File: src/rtl/uio_bus_arbiter.sv
// uio_bus_arbiter: round-robin arbiter granting four channels a turn-on/drive/turn-off window on the uio bus.
// Define CLEAR_ON_READ_EN to clear the granted channel's counter once its bus window closes.
module uio_bus_arbiter #(
  parameter int HOLD = 4
) (
  input  logic       clk,
  input  logic       rst_n,
  input  logic       ena,
  input  logic [7:0] ui_in,
  output logic [7:0] uo_out,
  input  logic [7:0] uio_in,
  output logic [7:0] uio_out,
  output logic [7:0] uio_oe
);
  typedef enum logic [1:0] {IDLE, TURN_ON, DRIVE, TURN_OFF} state_t;
  state_t r_state, w_next;
  logic [3:0] r_grant, r_hold, w_req, w_inc;
  logic [1:0] r_idx, r_last, w_win;
  logic [7:0] r_cnt [4];
  logic w_any, w_drive, w_unused;
  assign w_req = ui_in[3:0];
  assign w_inc = ui_in[7:4];
  assign w_unused = &{1'b0, ena, uio_in};
  // Descending scan so the nearest channel after r_last is assigned last and wins.
  always_comb begin
    w_win = r_last;
    w_any = 1'b0;
    for (int k = 4; k >= 1; k--) begin
      if (w_req[r_last + 2'(k)]) begin
        w_win = r_last + 2'(k);
        w_any = 1'b1;
      end
    end
  end
  always_comb begin
    w_next = r_state;
    unique case (r_state)
      IDLE:    w_next = w_any ? TURN_ON : IDLE;
      TURN_ON: w_next = DRIVE;
      DRIVE:   w_next = (!w_req[r_idx] || r_hold == 4'(HOLD - 1)) ? TURN_OFF : DRIVE;
      default: w_next = IDLE;
    endcase
  end
  always_ff @(posedge clk) begin
    if (!rst_n) begin
      r_state <= IDLE;
      r_grant <= 4'b0000;
      r_idx   <= 2'd0;
      r_last  <= 2'd3;
      r_hold  <= 4'd0;
    end else begin
      r_state <= w_next;
      r_hold  <= (r_state == DRIVE) ? r_hold + 4'd1 : 4'd0;
      if (r_state == IDLE && w_any) begin
        r_grant <= 4'b0001 << w_win;
        r_idx   <= w_win;
        r_last  <= w_win;
      end
      if (r_state == TURN_OFF) begin
        r_grant <= 4'b0000;
        r_idx   <= 2'd0;
      end
    end
  end
  always_ff @(posedge clk) begin
    for (int i = 0; i < 4; i++) begin
      if (!rst_n)
        r_cnt[i] <= 8'h00;
`ifdef CLEAR_ON_READ_EN
      else if (r_state == TURN_OFF && r_idx == 2'(i))
        r_cnt[i] <= 8'h00;
`endif
      else if (w_inc[i])
        r_cnt[i] <= r_cnt[i] + 8'd1;
    end
  end
  assign w_drive = (r_state == DRIVE);
  assign uo_out  = {w_drive, r_state != IDLE, r_idx, r_grant};
  assign uio_out = w_drive ? r_cnt[r_idx] : 8'h00;
  assign uio_oe  = {8{w_drive}};
endmodule

File: config.mk
export PLATFORM = ihp-sg13g2
export DESIGN_NAME = uio_bus_arbiter
export DESIGN_NICKNAME = d
export VERILOG_FILES = /design/src/rtl/uio_bus_arbiter.sv
export SDC_FILE = /design/constraint.sdc
export NUM_CORES = 1
export LEC_CHECK = 0
export BUFFER_PORTS_ARGS = -buffer_cell sg13g2_buf_4
export CAP_MARGIN = 10
export CORE_MARGIN = 24
export CORE_UTILIZATION = 43
export CTS_CLUSTER_DIAMETER = 60
export CTS_CLUSTER_SIZE = 8
export DETAILED_ROUTE_END_ITERATION = 16
export GPL_TIMING_DRIVEN = 0
export HOLD_SLACK_MARGIN = 0.08
export PLACE_DENSITY = 0.67
export SYNTH_ARGS = -nofsm -noshare
export SYNTH_HDL_FRONTEND = slang
export SYNTH_SLANG_ARGS = --single-unit
File: constraint.sdc
create_clock -name clk -period 0.8 [get_ports clk]
set_input_delay 0.08 -clock clk [delete_from_list [all_inputs] [get_ports clk]]
set_output_delay 0.08 -clock clk [all_outputs]
set_load 0.05 [all_outputs]
# ---- Word-level counts from Yosys, hierarchy flattened
# Memory sizes are Yosys's and may differ from the RTL's. A register that Yosys moved wholly into a read port is not among the register bits.
# Index checks and enable logic that the tools add are counted.
# Widths: inputs -> output; s select.
dict set report classes {
  magnitude_cmp 5
  n_eq_ne 4
  reduce_logical 7
  bitwise 5
  mux 40
  n_addsub 8
  n_shift 1
}
# operator n
set op_table {}
lappend op_table {{$mux 8} 5}
lappend op_table {{$add 8x1->8 const B} 4}
lappend op_table {{$mux 1} 24}
lappend op_table {{$lt 2x3->1 const B} 5}
lappend op_table {{$bmux 1 s2} 5}
lappend op_table {{$mux 2} 5}
lappend op_table {{$pmux 2 s3} 1}
lappend op_table {{$add 2x2->2 const B} 2}
lappend op_table {{$add 4x1->4 const B} 1}
lappend op_table {{$eq 2x2->1 const B} 2}
lappend op_table {{$eq 4x2->1 const B} 1}
lappend op_table {{$or 1x1->1} 4}
lappend op_table {{$shl 1x2->4 const A} 1}
lappend op_table {{$add 2x1->2 const B} 1}
lappend op_table {{$eq 2x1->1 const B} 1}
lappend op_table {{$logic_not 2->1} 1}
lappend op_table {{$reduce_and 2->1} 1}
lappend op_table {{$reduce_bool 2->1} 1}
lappend op_table {{$reduce_or 2->1} 1}
lappend op_table {{$logic_and 1x1->1} 1}
lappend op_table {{$logic_not 1->1} 1}
lappend op_table {{$logic_or 1x1->1} 1}
lappend op_table {{$not 1->1} 1}
dict set report totals {
  memories 1
  reg_bits 14
  output_inout_bits 24
  input_bits 19
  mem_bits_rw 32
}
# name depth width rd rd_clocked_by_memory_dff wr line_no
set mem_list {}
lappend mem_list {r_cnt 4 8 5 1 4 19} ;# logic [7:0] r_cnt [4];

# ---- Depth between registers and ports, before layout
# Gate-level depths: netlist of the first run.
dict set report depth {
  ltp_word 9
  ltp_mapped 5
  mapped_depth_nobuf 5
}

# ---- Least setup slack after synthesis of the first run
# Ideal clock, no wire load.
dict set report synth_timing {
  path_kind {register -> register}
  start {register r_idx[0]}
  end {register r_state[0]}
  required_time_ns 0.684
  arrival_time_ns 0.746
  n_path_buf 0
  stages_incl_launch_ff 4
  path_slack_ns -0.062
  setup_time_ns 0.116
  synth_period_minus_slack_ns 0.862
  cell_sequence {dfrbpq_1 mux4_1 a21oi_1 or2_1}
}
dict set report synth_via {
  elab_chain_len 6
}
# element line_no
set synth_lines {}
lappend synth_lines {{start: declaration} 18} ;# logic [1:0] r_idx, r_last, w_win;
lappend synth_lines {{start signal: assignment} 56} ;# r_idx <= w_win;
lappend synth_lines {{$bmux 1 s2} 40} ;# DRIVE: w_next = (!w_req[r_idx] || r_hold == 4'(HOLD - 1)) ? TURN_OFF : DRIVE;
lappend synth_lines {{$mux 1 (implied by the code)} 40}
lappend synth_lines {{$logic_not 1->1} 40}
lappend synth_lines {{$logic_or 1x1->1} 40}
lappend synth_lines {{$mux 1} 40}
lappend synth_lines {{$pmux 2 s3} 37} ;# unique case (r_state)
lappend synth_lines {{end signal: assignment} 52} ;# r_state <= w_next;
lappend synth_lines {{end: declaration} 16} ;# state_t r_state, w_next;
# No other way between the ends. The select of a mux whose other input is x is not followed.
# A chain may end at the register's enable or synchronous reset.

==> results of run 1 <==
==> path summary, 6_finish.rpt <==
path | startpoint | endpoint | slack (ns)
worst max-delay path | flip-flop | uio_out[0] | -0.23
worst min-delay path | ui_in[7] | r_cnt[3][1]$_SDFFCE_PN0P_ | 0.09
worst max register to register | r_state[1]$_SDFF_PN0_ | r_grant[3]$_SDFFE_PP0P_ | -0.17
worst min register to register | r_hold[0]$_SDFF_PN0_ | r_hold[0]$_SDFF_PN0_ | 0.30
==> area by class of cell <==
type,count,share of cell area [%]
Multi-Input combinational cell,168,31.6
Buffer,13,3.98
Timing Repair Buffer,79,19.3
Sequential cell,48,36.7
Clock buffer,14,2.58
Inverter,5,0.504
Tie cell,48,5.38
==> synthesized netlist by cell type, drive strengths merged <==
cell type,n
and2,12
and4,4
nor2b,1
tiehi,1
xnor2,9
o21ai,6
mux4,9
a22oi,1
and3,1
a21o,1
dfrbpq,48
nand3,17
nor3,3
inv,5
xor2,26
buf,15
or2,3
or3,2
nand2,12
nor2,40
nand2b,5
nand4,7
nor4,1
a21oi,8
==> through the flow <==
step	power, mW	utilization (%)	cell area [um^2]	TNS [ns]	worst slack, ns
2_1_floorplan	4.39	-	4830	-0.00254	-0.00254
3_3_place_gp	4.71	53.1	5310	-1.97	-0.121
3_5_place_dp	4.74	53.6	5360	-10.68	-0.409
4_1_cts	6.07	61.3	6130	-5.15	-0.229
5_1_grt	6.58	64.8	6480	-9.40	-0.313
6_report	6.35	64.8	6480	-5.96	-0.233
==> power by group <==
| part | switching (mW) | internal, mW |
|---|---|---|
| Clock | 0.538 | 0.484 |
| Combinational | 0.751 | 1.01 |
| Sequential | 0.105 | 3.47 |
| Total | 1.39 | 4.96 |
==> flip-flops by register name, summed over array words and instances, names as in the netlist, named ones only <==
signal and cells:
r_hold 4, r_last 2, r_grant 4, r_cnt 32
r_idx 2, r_state 2
==> critical path: cells and delay by family (launching register included) <==
kind,cells,cell delay (ns)
buffers and inverters,3,0.27
flip-flops,1,0.21
multiplexers,1,0.15
AND/OR/NAND/NOR,1,0.09
==> logic make-up (layout without fill, tap and decap cells) <==
group                  after synthesis  in the layout  synth area share [%]
AO/OA/AOI/OAI                       16             16                  3.36
XOR/XNOR                            35             35                  11.3
buffers and inverters               20            111                  3.32
flip-flops                          48             48                  52.5
multiplexers                         9              9                  7.66
other                                1             48                 0.162
AND/OR/NAND/NOR                    108            108                  21.6
==> routing by layer <==
metal	GRT usage [%]	routed length, um	up-vias
Metal1	-	-	1074
Metal2	13.8	4920	873
Metal3	7.66	3370	38
Metal4	0	265	0
Metal5	0	0	-
==> repair_timing <==
action	4_1_cts	5_1_grt
setup buffers	27	8
endpoints found under the hold margin	9	0
hold buffers	6	0
setup endpoints to repair	48	52
pin swaps	23	14
resized for setup	54	30
==> flow_metrics.env, run 1 <==
export IMPL_ant_nets=0
export IMPL_ys_seq_area_share_pct=52.5
export IMPL_wl_per_cell_um=22.8
export IMPL_clock_path_buffers=2
export IMPL_rsz0062_at_grt="yes"
export IMPL_timing_final_crit_share_pct=129
export IMPL_min_path_type="in -> reg"
export IMPL_setup_viol=49
export IMPL_reg2reg_depth=7
export IMPL_synth_area_leaders="dfrbpq_1 53%, xor2_1 8.4%, mux4_1 7.7%"
export IMPL_routabilityCongestion=0.461
export IMPL_core_area_um2=10000
export IMPL_fin_ws_ns=-0.233
export IMPL_final_setup_skew_ns=0.00662
export IMPL_maxCapViolations=0
export IMPL_p_leak_nw=279
export IMPL_hold_viol=0
export IMPL_grt_max_degree=9
export IMPL_cp_cell_sequence="buf_16 > buf_1 > mux4_1 > and2_1 > buf_8"
export IMPL_dp_cells=323
export IMPL_arrival_ns=0.95
export IMPL_antenna_found_initial=0
export IMPL_insertedDiodeCount=0
export IMPL_final_max_slew_viol_count=0
export IMPL_violations="negative setup slack"
export IMPL_track_usage_pct=5.19
export IMPL_place_hpwl_um=5790
export IMPL_slew_headroom_pct=90.6
export IMPL_synth_warnings=1
export IMPL_synth_top_cell_by_area="dfrbpq_1"
export IMPL_critPathMaxFanout=8
export IMPL_layout_common_cells="48 x tiehi, 39 x buf_1, 36 x nor2_1, 34 x dfrbpq_1, 26 x xor2_1"
export IMPL_fp_dieW_um=150
export IMPL_slowest_stage="dfrbpq_2"
export IMPL_tightest_slew_ns=0.235
export IMPL_drv_fanout=0
export IMPL_yosysTopAreaCellShare_pct=52.5
export IMPL_grt_ovfl_total=0
export IMPL_hold_depth=4
export IMPL_powerDensity_nw_per_um2=981
export IMPL_drcViolationCount=0
export IMPL_cts_root_buf="buf_4"
export IMPL_period_needed_ns=1.03
export IMPL_via_count=1985
export IMPL_cts_htree_levels=3
export IMPL_io_buffers=33
export IMPL_whs_ns=0.0857
export IMPL_cts_tree="done"
export IMPL_synth_ff_latch_count=48
export IMPL_numCtsBuffers=9
export IMPL_num_tap_cells=0
export IMPL_cpPeakStageDelay_ns=0.21
export IMPL_final_fill_count=464
export IMPL_fmax_mhz=968
export IMPL_first_iter_violations=121
export IMPL_clock_latency_ns=0.24
export IMPL_start_kind="flip-flop"
export IMPL_seq_area_um2=2380
export IMPL_worstPathRequired_ns=0.72
export IMPL_die_area_um2=22500
export IMPL_fin_cells=375
export IMPL_syn_area_um2=4480
export IMPL_die_y_um=150
export IMPL_netlist_instances=237
export IMPL_syn_avg_cell_area_um2=18.9
export IMPL_grt_pass1_wl_um=12900
export IMPL_grt_pass1_vias=2038
export IMPL_area_growth_pct=44.7
export IMPL_num_rows=26
export IMPL_drt_vias_per_instance=5.29
export IMPL_crit_type="reg -> out"
export IMPL_first_pass_iters=4
export IMPL_initial_core_util_pct=44.8
export IMPL_wl_um=8560
export IMPL_final_common_cell="tiehi"
export IMPL_layout_drive_gt1_share_pct=27.2
export IMPL_multi_input_area_um2=2040
export IMPL_nets=391
export IMPL_clkSlewWorstSetupHoldPaths_ns=0.05
export IMPL_ir_worst_vdd_v=0.00720
export IMPL_clock_sinks=48
export IMPL_yosysUniqueCellTypes=30
export IMPL_io_pins=43
export IMPL_outcome="finished, violations left"
export IMPL_endpoint_kind="output pin"
Power figures use the tool's default switching activity.
==> run 2: changes to the inputs <==
--- a/config.mk
+++ b/config.mk
@@ -10,11 +10,11 @@
 export CORE_MARGIN = 24
 export CORE_UTILIZATION = 43
 export CTS_CLUSTER_DIAMETER = 60
-export CTS_CLUSTER_SIZE = 8
+export CTS_CLUSTER_SIZE = 7
 export DETAILED_ROUTE_END_ITERATION = 16
 export GPL_TIMING_DRIVEN = 0
 export HOLD_SLACK_MARGIN = 0.08
-export PLACE_DENSITY = 0.67
+export SLEW_MARGIN = 25
 export SYNTH_ARGS = -nofsm -noshare
 export SYNTH_HDL_FRONTEND = slang
 export SYNTH_SLANG_ARGS = --single-unit
==> constraint.sdc (replaced) <==
create_clock -name clk -period 1 [get_ports clk]
set_input_delay 0.1 -clock clk [delete_from_list [all_inputs] [get_ports clk]]
set_output_delay 0.1 -clock clk [all_outputs]
set_load 0.05 [all_outputs]
==> run 2 against run 1 <==
Against the previous run: the run still ends with negative setup slack unresolved; clock power shrank 28%; worst hold slack better by 0.0090 ns; setup slack improved by 0.20 ns; power fell by 22%; sequential power shrank 20%; clock-buffer cell count decreased by 5; critical path type unchanged; critical endpoint is now uio_out[3].
==> flow_metrics.env, run 2 (synthesis results as in run 1) <==
export IMPL_arrival_ns=0.94
export IMPL_final_fill_count=487
export IMPL_drt_vias_per_instance=5.27
export IMPL_fin_ws_ns=-0.0360
export IMPL_track_usage_pct=5.20
export IMPL_cts_htree_levels=3
export IMPL_period_needed_ns=1.04
export IMPL_slowest_stage="mux4_1"
export IMPL_antenna_found_initial=0
export IMPL_initial_core_util_pct=44.8
export IMPL_fmax_mhz=965
export IMPL_largest_register="r_cnt"
export IMPL_first_pass_iters=4
export IMPL_die_y_um=150
export IMPL_clock_sinks=48
export IMPL_setup_viol=11
export IMPL_io_buffers=33
export IMPL_dr_wl_metal3_um=3440
export IMPL_final_common_cell="tiehi"
export IMPL_p_total_mw=4.96
export IMPL_route_metal4_wl_um=31
export IMPL_critPathMaxFanout=8
export IMPL_clock_path_buffers=2
export IMPL_powerDensity_nw_per_um2=787
export IMPL_maxCapViolations=0
export IMPL_final_setup_skew_ns=0.00314
export IMPL_fp_dieW_um=150
export IMPL_worstPathRequired_ns=0.90
export IMPL_via_count=1861
export IMPL_crit_type="reg -> out"
export IMPL_multi_input_area_um2=1980
export IMPL_violations="negative setup slack"
export IMPL_numCtsBuffers=9
export IMPL_endpoint_kind="output pin"
export IMPL_drv_fanout=0
export IMPL_layout_drive_gt1_share_pct=21.0
export IMPL_setup_tns_ns=-0.277
export IMPL_outcome="finished, violations left"
export IMPL_ir_worst_vdd_v=0.0142
export IMPL_wl_um=8290
export IMPL_top_layer="Metal4"
export IMPL_wl_per_cell_um=23.5
export IMPL_final_max_slew_viol_count=0
export IMPL_num_rows=26
export IMPL_grt_pass1_wl_um=12800
export IMPL_seq_area_um2=2360
export IMPL_largest_reg_flops=32
export IMPL_rsz0062_at_grt="yes"
export IMPL_grt_max_degree=9
export IMPL_cp_cell_sequence="buf_8 > mux4_1 > and2_1 > buf_8"
export IMPL_path_buf_inv=2
export IMPL_insertedDiodeCount=0
export IMPL_p_leak_nw=285
export IMPL_drcViolationCount=0
export IMPL_clkSlewWorstSetupHoldPaths_ns=0.04
export IMPL_grt_pass1_vias=1929
export IMPL_largest_registers="r_cnt x32, r_grant x4, r_hold x4"
export IMPL_place_hpwl_um=5870
export IMPL_area_growth_pct=40.8
export IMPL_slew_headroom_pct=89.6
export IMPL_wl_metal2_um=4820
export IMPL_first_iter_violations=103
export IMPL_critPathTopFamily="multiplexers"
export IMPL_layout_common_cells="48 x tiehi, 43 x dfrbpq_1, 38 x nor2_1, 26 x xor2_1, 26 x buf_4"
export IMPL_critPathMostFrequentCell="buf_8"
export IMPL_routabilityCongestion=0.458
export IMPL_cpPeakStageDelay_ns=0.23
export IMPL_io_pins=43
export IMPL_post_route_util_pct=63.0
export IMPL_num_tap_cells=0
export IMPL_cts_root_buf="buf_4"
export IMPL_min_path_type="in -> reg"
export IMPL_ant_nets=0
export IMPL_cts_tree="done"
export IMPL_grt_ovfl_total=0
export IMPL_core_area_um2=10000
export IMPL_die_area_um2=22500
export IMPL_tightest_slew_ns=0.260
export IMPL_timing_final_crit_share_pct=104
export IMPL_hold_viol=0
export IMPL_start_kind="flip-flop"
export IMPL_nets=374
export IMPL_clock_latency_ns=0.23
==> run 2: worst register-to-register path: cells and delay by family, from the launching register on <==
family | cells | stage delay, ns
flops | 1 | 0.19
buf+inv | 2 | 0.13
compound gates | 1 | 0.14
simple gates | 3 | 0.38
==> run 2: area by class of cell <==
class	count	share of cell area, %
flip-flops and latches	48	37.5
multi-input cells	168	31.5
repair buffers	61	17.4
plain buffers	14	5.59
tie cells	48	5.53
clock buffers	9	2.07
inverters	5	0.461
==> run 2: repair_timing <==
| action | 4_1_cts | 5_1_grt |
|---|---|---|
| endpoints found under the hold margin | 5 | 0 |
| setup buffers | 5 | 12 |
| gates resized for setup | 48 | 15 |
| hold buffers | 5 | 0 |
| pin swaps | 7 | 8 |
| endpoints found under the setup margin | 22 | 31 |
==> run 2: metal layers <==
layer   up-vias  GRT usage [%]
Metal1     1027              -
Metal2      826           13.3
Metal3        8           8.12
Metal4        0              0
Metal5        -              0
==> run 2: through the flow <==
step	setup WS, ns	area, um^2	std cells	hold slack, ns
final	-0.0360	6300	353	0.0947
after detailed placement	-0.230	5340	323	0.286
after CTS	-0.0608	6110	342	0.0953
after global routing	-0.123	6300	353	0.0896
after floorplan	0.138	4820	284	0.214
after global placement	0.0641	5300	317	0.290
==> run 2: power breakdown <==
group / internal, mW / switching [mW]
Clock: 0.331 / 0.399
Combinational: 0.804 / 0.580
Sequential: 2.76 / 0.0802
Total: 3.90 / 1.06
==> run 2: worst paths after layout <==
kind	slack [ns]	start	end	depth (start not counted)
hold reg to reg	0.30	r_hold[0]$_SDFF_PN0_	r_hold[0]$_SDFF_PN0_	1
hold / removal	0.09	rst_n	r_cnt[0][7]$_SDFFCE_PN0P_	3
setup / recovery	-0.04	flip-flop	uio_out[3]	4
setup reg to reg	0.03	r_state[1]$_SDFF_PN0_	r_grant[2]$_SDFFE_PP0P_	6
==> run 3: changes to the inputs <==
--- a/config.mk
+++ b/config.mk
@@ -5,6 +5,7 @@
 export SDC_FILE = /design/constraint.sdc
 export NUM_CORES = 1
 export LEC_CHECK = 0
+export ABC_AREA = 0
 export BUFFER_PORTS_ARGS = -buffer_cell sg13g2_buf_4
 export CAP_MARGIN = 10
 export CORE_MARGIN = 24
@@ -14,6 +15,7 @@
 export DETAILED_ROUTE_END_ITERATION = 16
 export GPL_TIMING_DRIVEN = 0
 export HOLD_SLACK_MARGIN = 0.08
+export SETUP_SLACK_MARGIN = 0.3
 export SLEW_MARGIN = 25
 export SYNTH_ARGS = -nofsm -noshare
 export SYNTH_HDL_FRONTEND = slang
==> run 3 against run 2 <==
Against the previous run: critical path depth did not move; register-to-register slack improved by 0.02 ns; maximum frequency fell by 1.6%; highest routed layer unchanged; sequential cell count did not move; non-clock buffer count rose by 21; first-iteration DRC count rose by 1.9%; critical path type unchanged; wire length rose by 2.1%; core utilization rose by 1.7 points; the flow still finishes with violations (negative setup slack).
==> flow_metrics.env, run 3 (synthesis results as in run 1) <==
export IMPL_wl_um=8470
export IMPL_grt_ovfl_total=0
export IMPL_internal_power_mw=3.92
export IMPL_reg2reg_slack_ns=0.05
export IMPL_numCtsBuffers=9
export IMPL_seqPwrFrac_pct=56.9
export IMPL_io_pins=43
export IMPL_rsz0062_at_grt="yes"
export IMPL_slew_headroom_pct=89.5
export IMPL_clkSlewWorstSetupHoldPaths_ns=0.05
export IMPL_initial_core_util_pct=44.8
export IMPL_fin_ws_ns=-0.0530
export IMPL_final_common_cell="tiehi"
export IMPL_dr_wl_metal3_um=3420
export IMPL_routabilityCongestion=0.482
export IMPL_outcome="finished, violations left"
export IMPL_min_path_type="in -> reg"
export IMPL_grt_pass1_wl_um=13000
export IMPL_layout_drive_gt1_share_pct=34.1
export IMPL_die_area_um2=22500
export IMPL_tightest_slew_ns=0.262
export IMPL_ir_worst_vdd_v=0.00430
export IMPL_worstPathRequired_ns=0.90
export IMPL_clock_path_buffers=2
export IMPL_endpoint_kind="output pin"
export IMPL_largest_registers="r_cnt x32, r_grant x4, r_hold x4"
export IMPL_cts_htree_levels=3
export IMPL_layout_common_cells="48 x tiehi, 34 x nor2_1, 33 x buf_8, 32 x dfrbpq_1, 31 x buf_1"
export IMPL_clock_sinks=48
export IMPL_arrival_ns=0.95
export IMPL_area_growth_pct=44.5
export IMPL_cts_root_buf="buf_4"
export IMPL_powerDensity_nw_per_um2=776
export IMPL_track_usage_pct=5.28
export IMPL_maxCapViolations=0
export IMPL_cts_tree="done"
export IMPL_place_hpwl_um=5900
export IMPL_final_max_slew_viol_count=0
export IMPL_power_frac_comb_pct=26.1
export IMPL_crit_type="reg -> out"
export IMPL_largest_register="r_cnt"
export IMPL_timing_final_crit_share_pct=105
export IMPL_p_clk_share_pct=17.0
export IMPL_violations="negative setup slack"
export IMPL_dp_cells=324
export IMPL_p_sw_mw=1.10
export IMPL_final_setup_skew_ns=0.00567
export IMPL_clock_latency_ns=0.23
export IMPL_p_leak_nw=277
export IMPL_start_kind="flip-flop"
export IMPL_num_rows=26
export IMPL_hold_viol=0
export IMPL_grt_max_degree=9
export IMPL_fmax_mhz=950
export IMPL_reg2reg_depth=8
export IMPL_fin_cells=381
export IMPL_whs_ns=0.0779
export IMPL_num_tap_cells=0
export IMPL_ant_nets=0
export IMPL_p_sw_share_pct=22.0
export IMPL_die_y_um=150
export IMPL_period_needed_ns=1.05
export IMPL_grt_pass1_vias=2004
export IMPL_drv_fanout=0
export IMPL_drt_vias_per_instance=5.22
export IMPL_fp_dieW_um=150
export IMPL_route_metal4_wl_um=220
export IMPL_critPathMaxFanout=8
export IMPL_setup_viol=17
export IMPL_via_count=1989
export IMPL_dp_slack_ns=-0.158
export IMPL_setup_tns_ns=-0.490
export IMPL_antenna_found_initial=0
export IMPL_wl_per_cell_um=22.2
export IMPL_wl_metal2_um=4830
export IMPL_drcViolationCount=0
export IMPL_first_iter_violations=105
export IMPL_insertedDiodeCount=0
export IMPL_io_buffers=33
export IMPL_first_pass_iters=4
export IMPL_core_area_um2=10000
export IMPL_hold_depth=3
export IMPL_nets=395
export IMPL_largest_reg_flops=32
run 3: cell types whose count changed in the layout (fill, tap and decap cells not counted), sizes merged:
cell | before | now
buf | 79 | 108
dlygate4sd2 | 1 | 0
run 3: per-stage QoR:
stage	power, mW	utilization (%)	instance area [um^2]
6_report	5.02	64.7	6470
5_1_grt	5.20	64.7	6470
4_1_cts	4.94	62.4	6250
3_5_place_dp	3.84	54.4	5440
3_3_place_gp	3.82	53.9	5390
2_1_floorplan	3.56	-	4910
run 3: critical path, cell delays in order, from the launching register on:
cell and delay (ns):
dfrbpq_1 0.20, buf_8 0.10, mux4_1 0.23, and2_2 0.10, buf_8 0.09
run 3: worst paths after layout:
| check | from | end |
|---|---|---|
| setup reg to reg | r_state[1]$_SDFF_PN0_ | r_hold[2]$_SDFF_PN0_ |
| setup / recovery | flip-flop | uio_out[3] |
| hold reg to reg | r_hold[0]$_SDFF_PN0_ | r_hold[0]$_SDFF_PN0_ |
| hold / removal | rst_n | r_cnt[0][7]$_SDFFCE_PN0P_ |
run 3: final cells by class:
type / instances / area [um^2]
Fill cell: 472 / 3530
Sequential cell: 48 / 2380
Multi-Input combinational cell: 168 / 2070
Timing Repair Buffer: 81 / 1270
Tie cell: 48 / 348
Buffer: 15 / 189
Clock buffer: 16 / 181
Inverter: 5 / 32.7
run 3: repair_timing:
item | 4_1_cts | 5_1_grt
setup buffers | 25 | 12
gates resized for setup | 51 | 31
hold endpoints to repair | 4 | 0
endpoints found under the setup margin | 66 | 71
pin swaps | 19 | 25
hold buffers | 4 | 0
run 3: power groups by stage:
stage | Clock (mW) | Combinational (mW) | Sequential (mW)
2_1_floorplan | 0 | 0.625 | 2.93
3_3_place_gp | 0 | 0.937 | 2.88
3_5_place_dp | 0 | 0.958 | 2.89
4_1_cts | 0.871 | 1.23 | 2.85
5_1_grt | 0.954 | 1.38 | 2.87
6_report | 0.852 | 1.31 | 2.86
run 3: metal layers:
metal | vias up | share of wire (%) | track usage (%)
Metal1 | 1081 | - | -
Metal2 | 870 | 57 | 14.4
Metal3 | 38 | 40 | 7.50
Metal4 | 0 | 2.6 | 0
Metal5 | - | 0 | 0
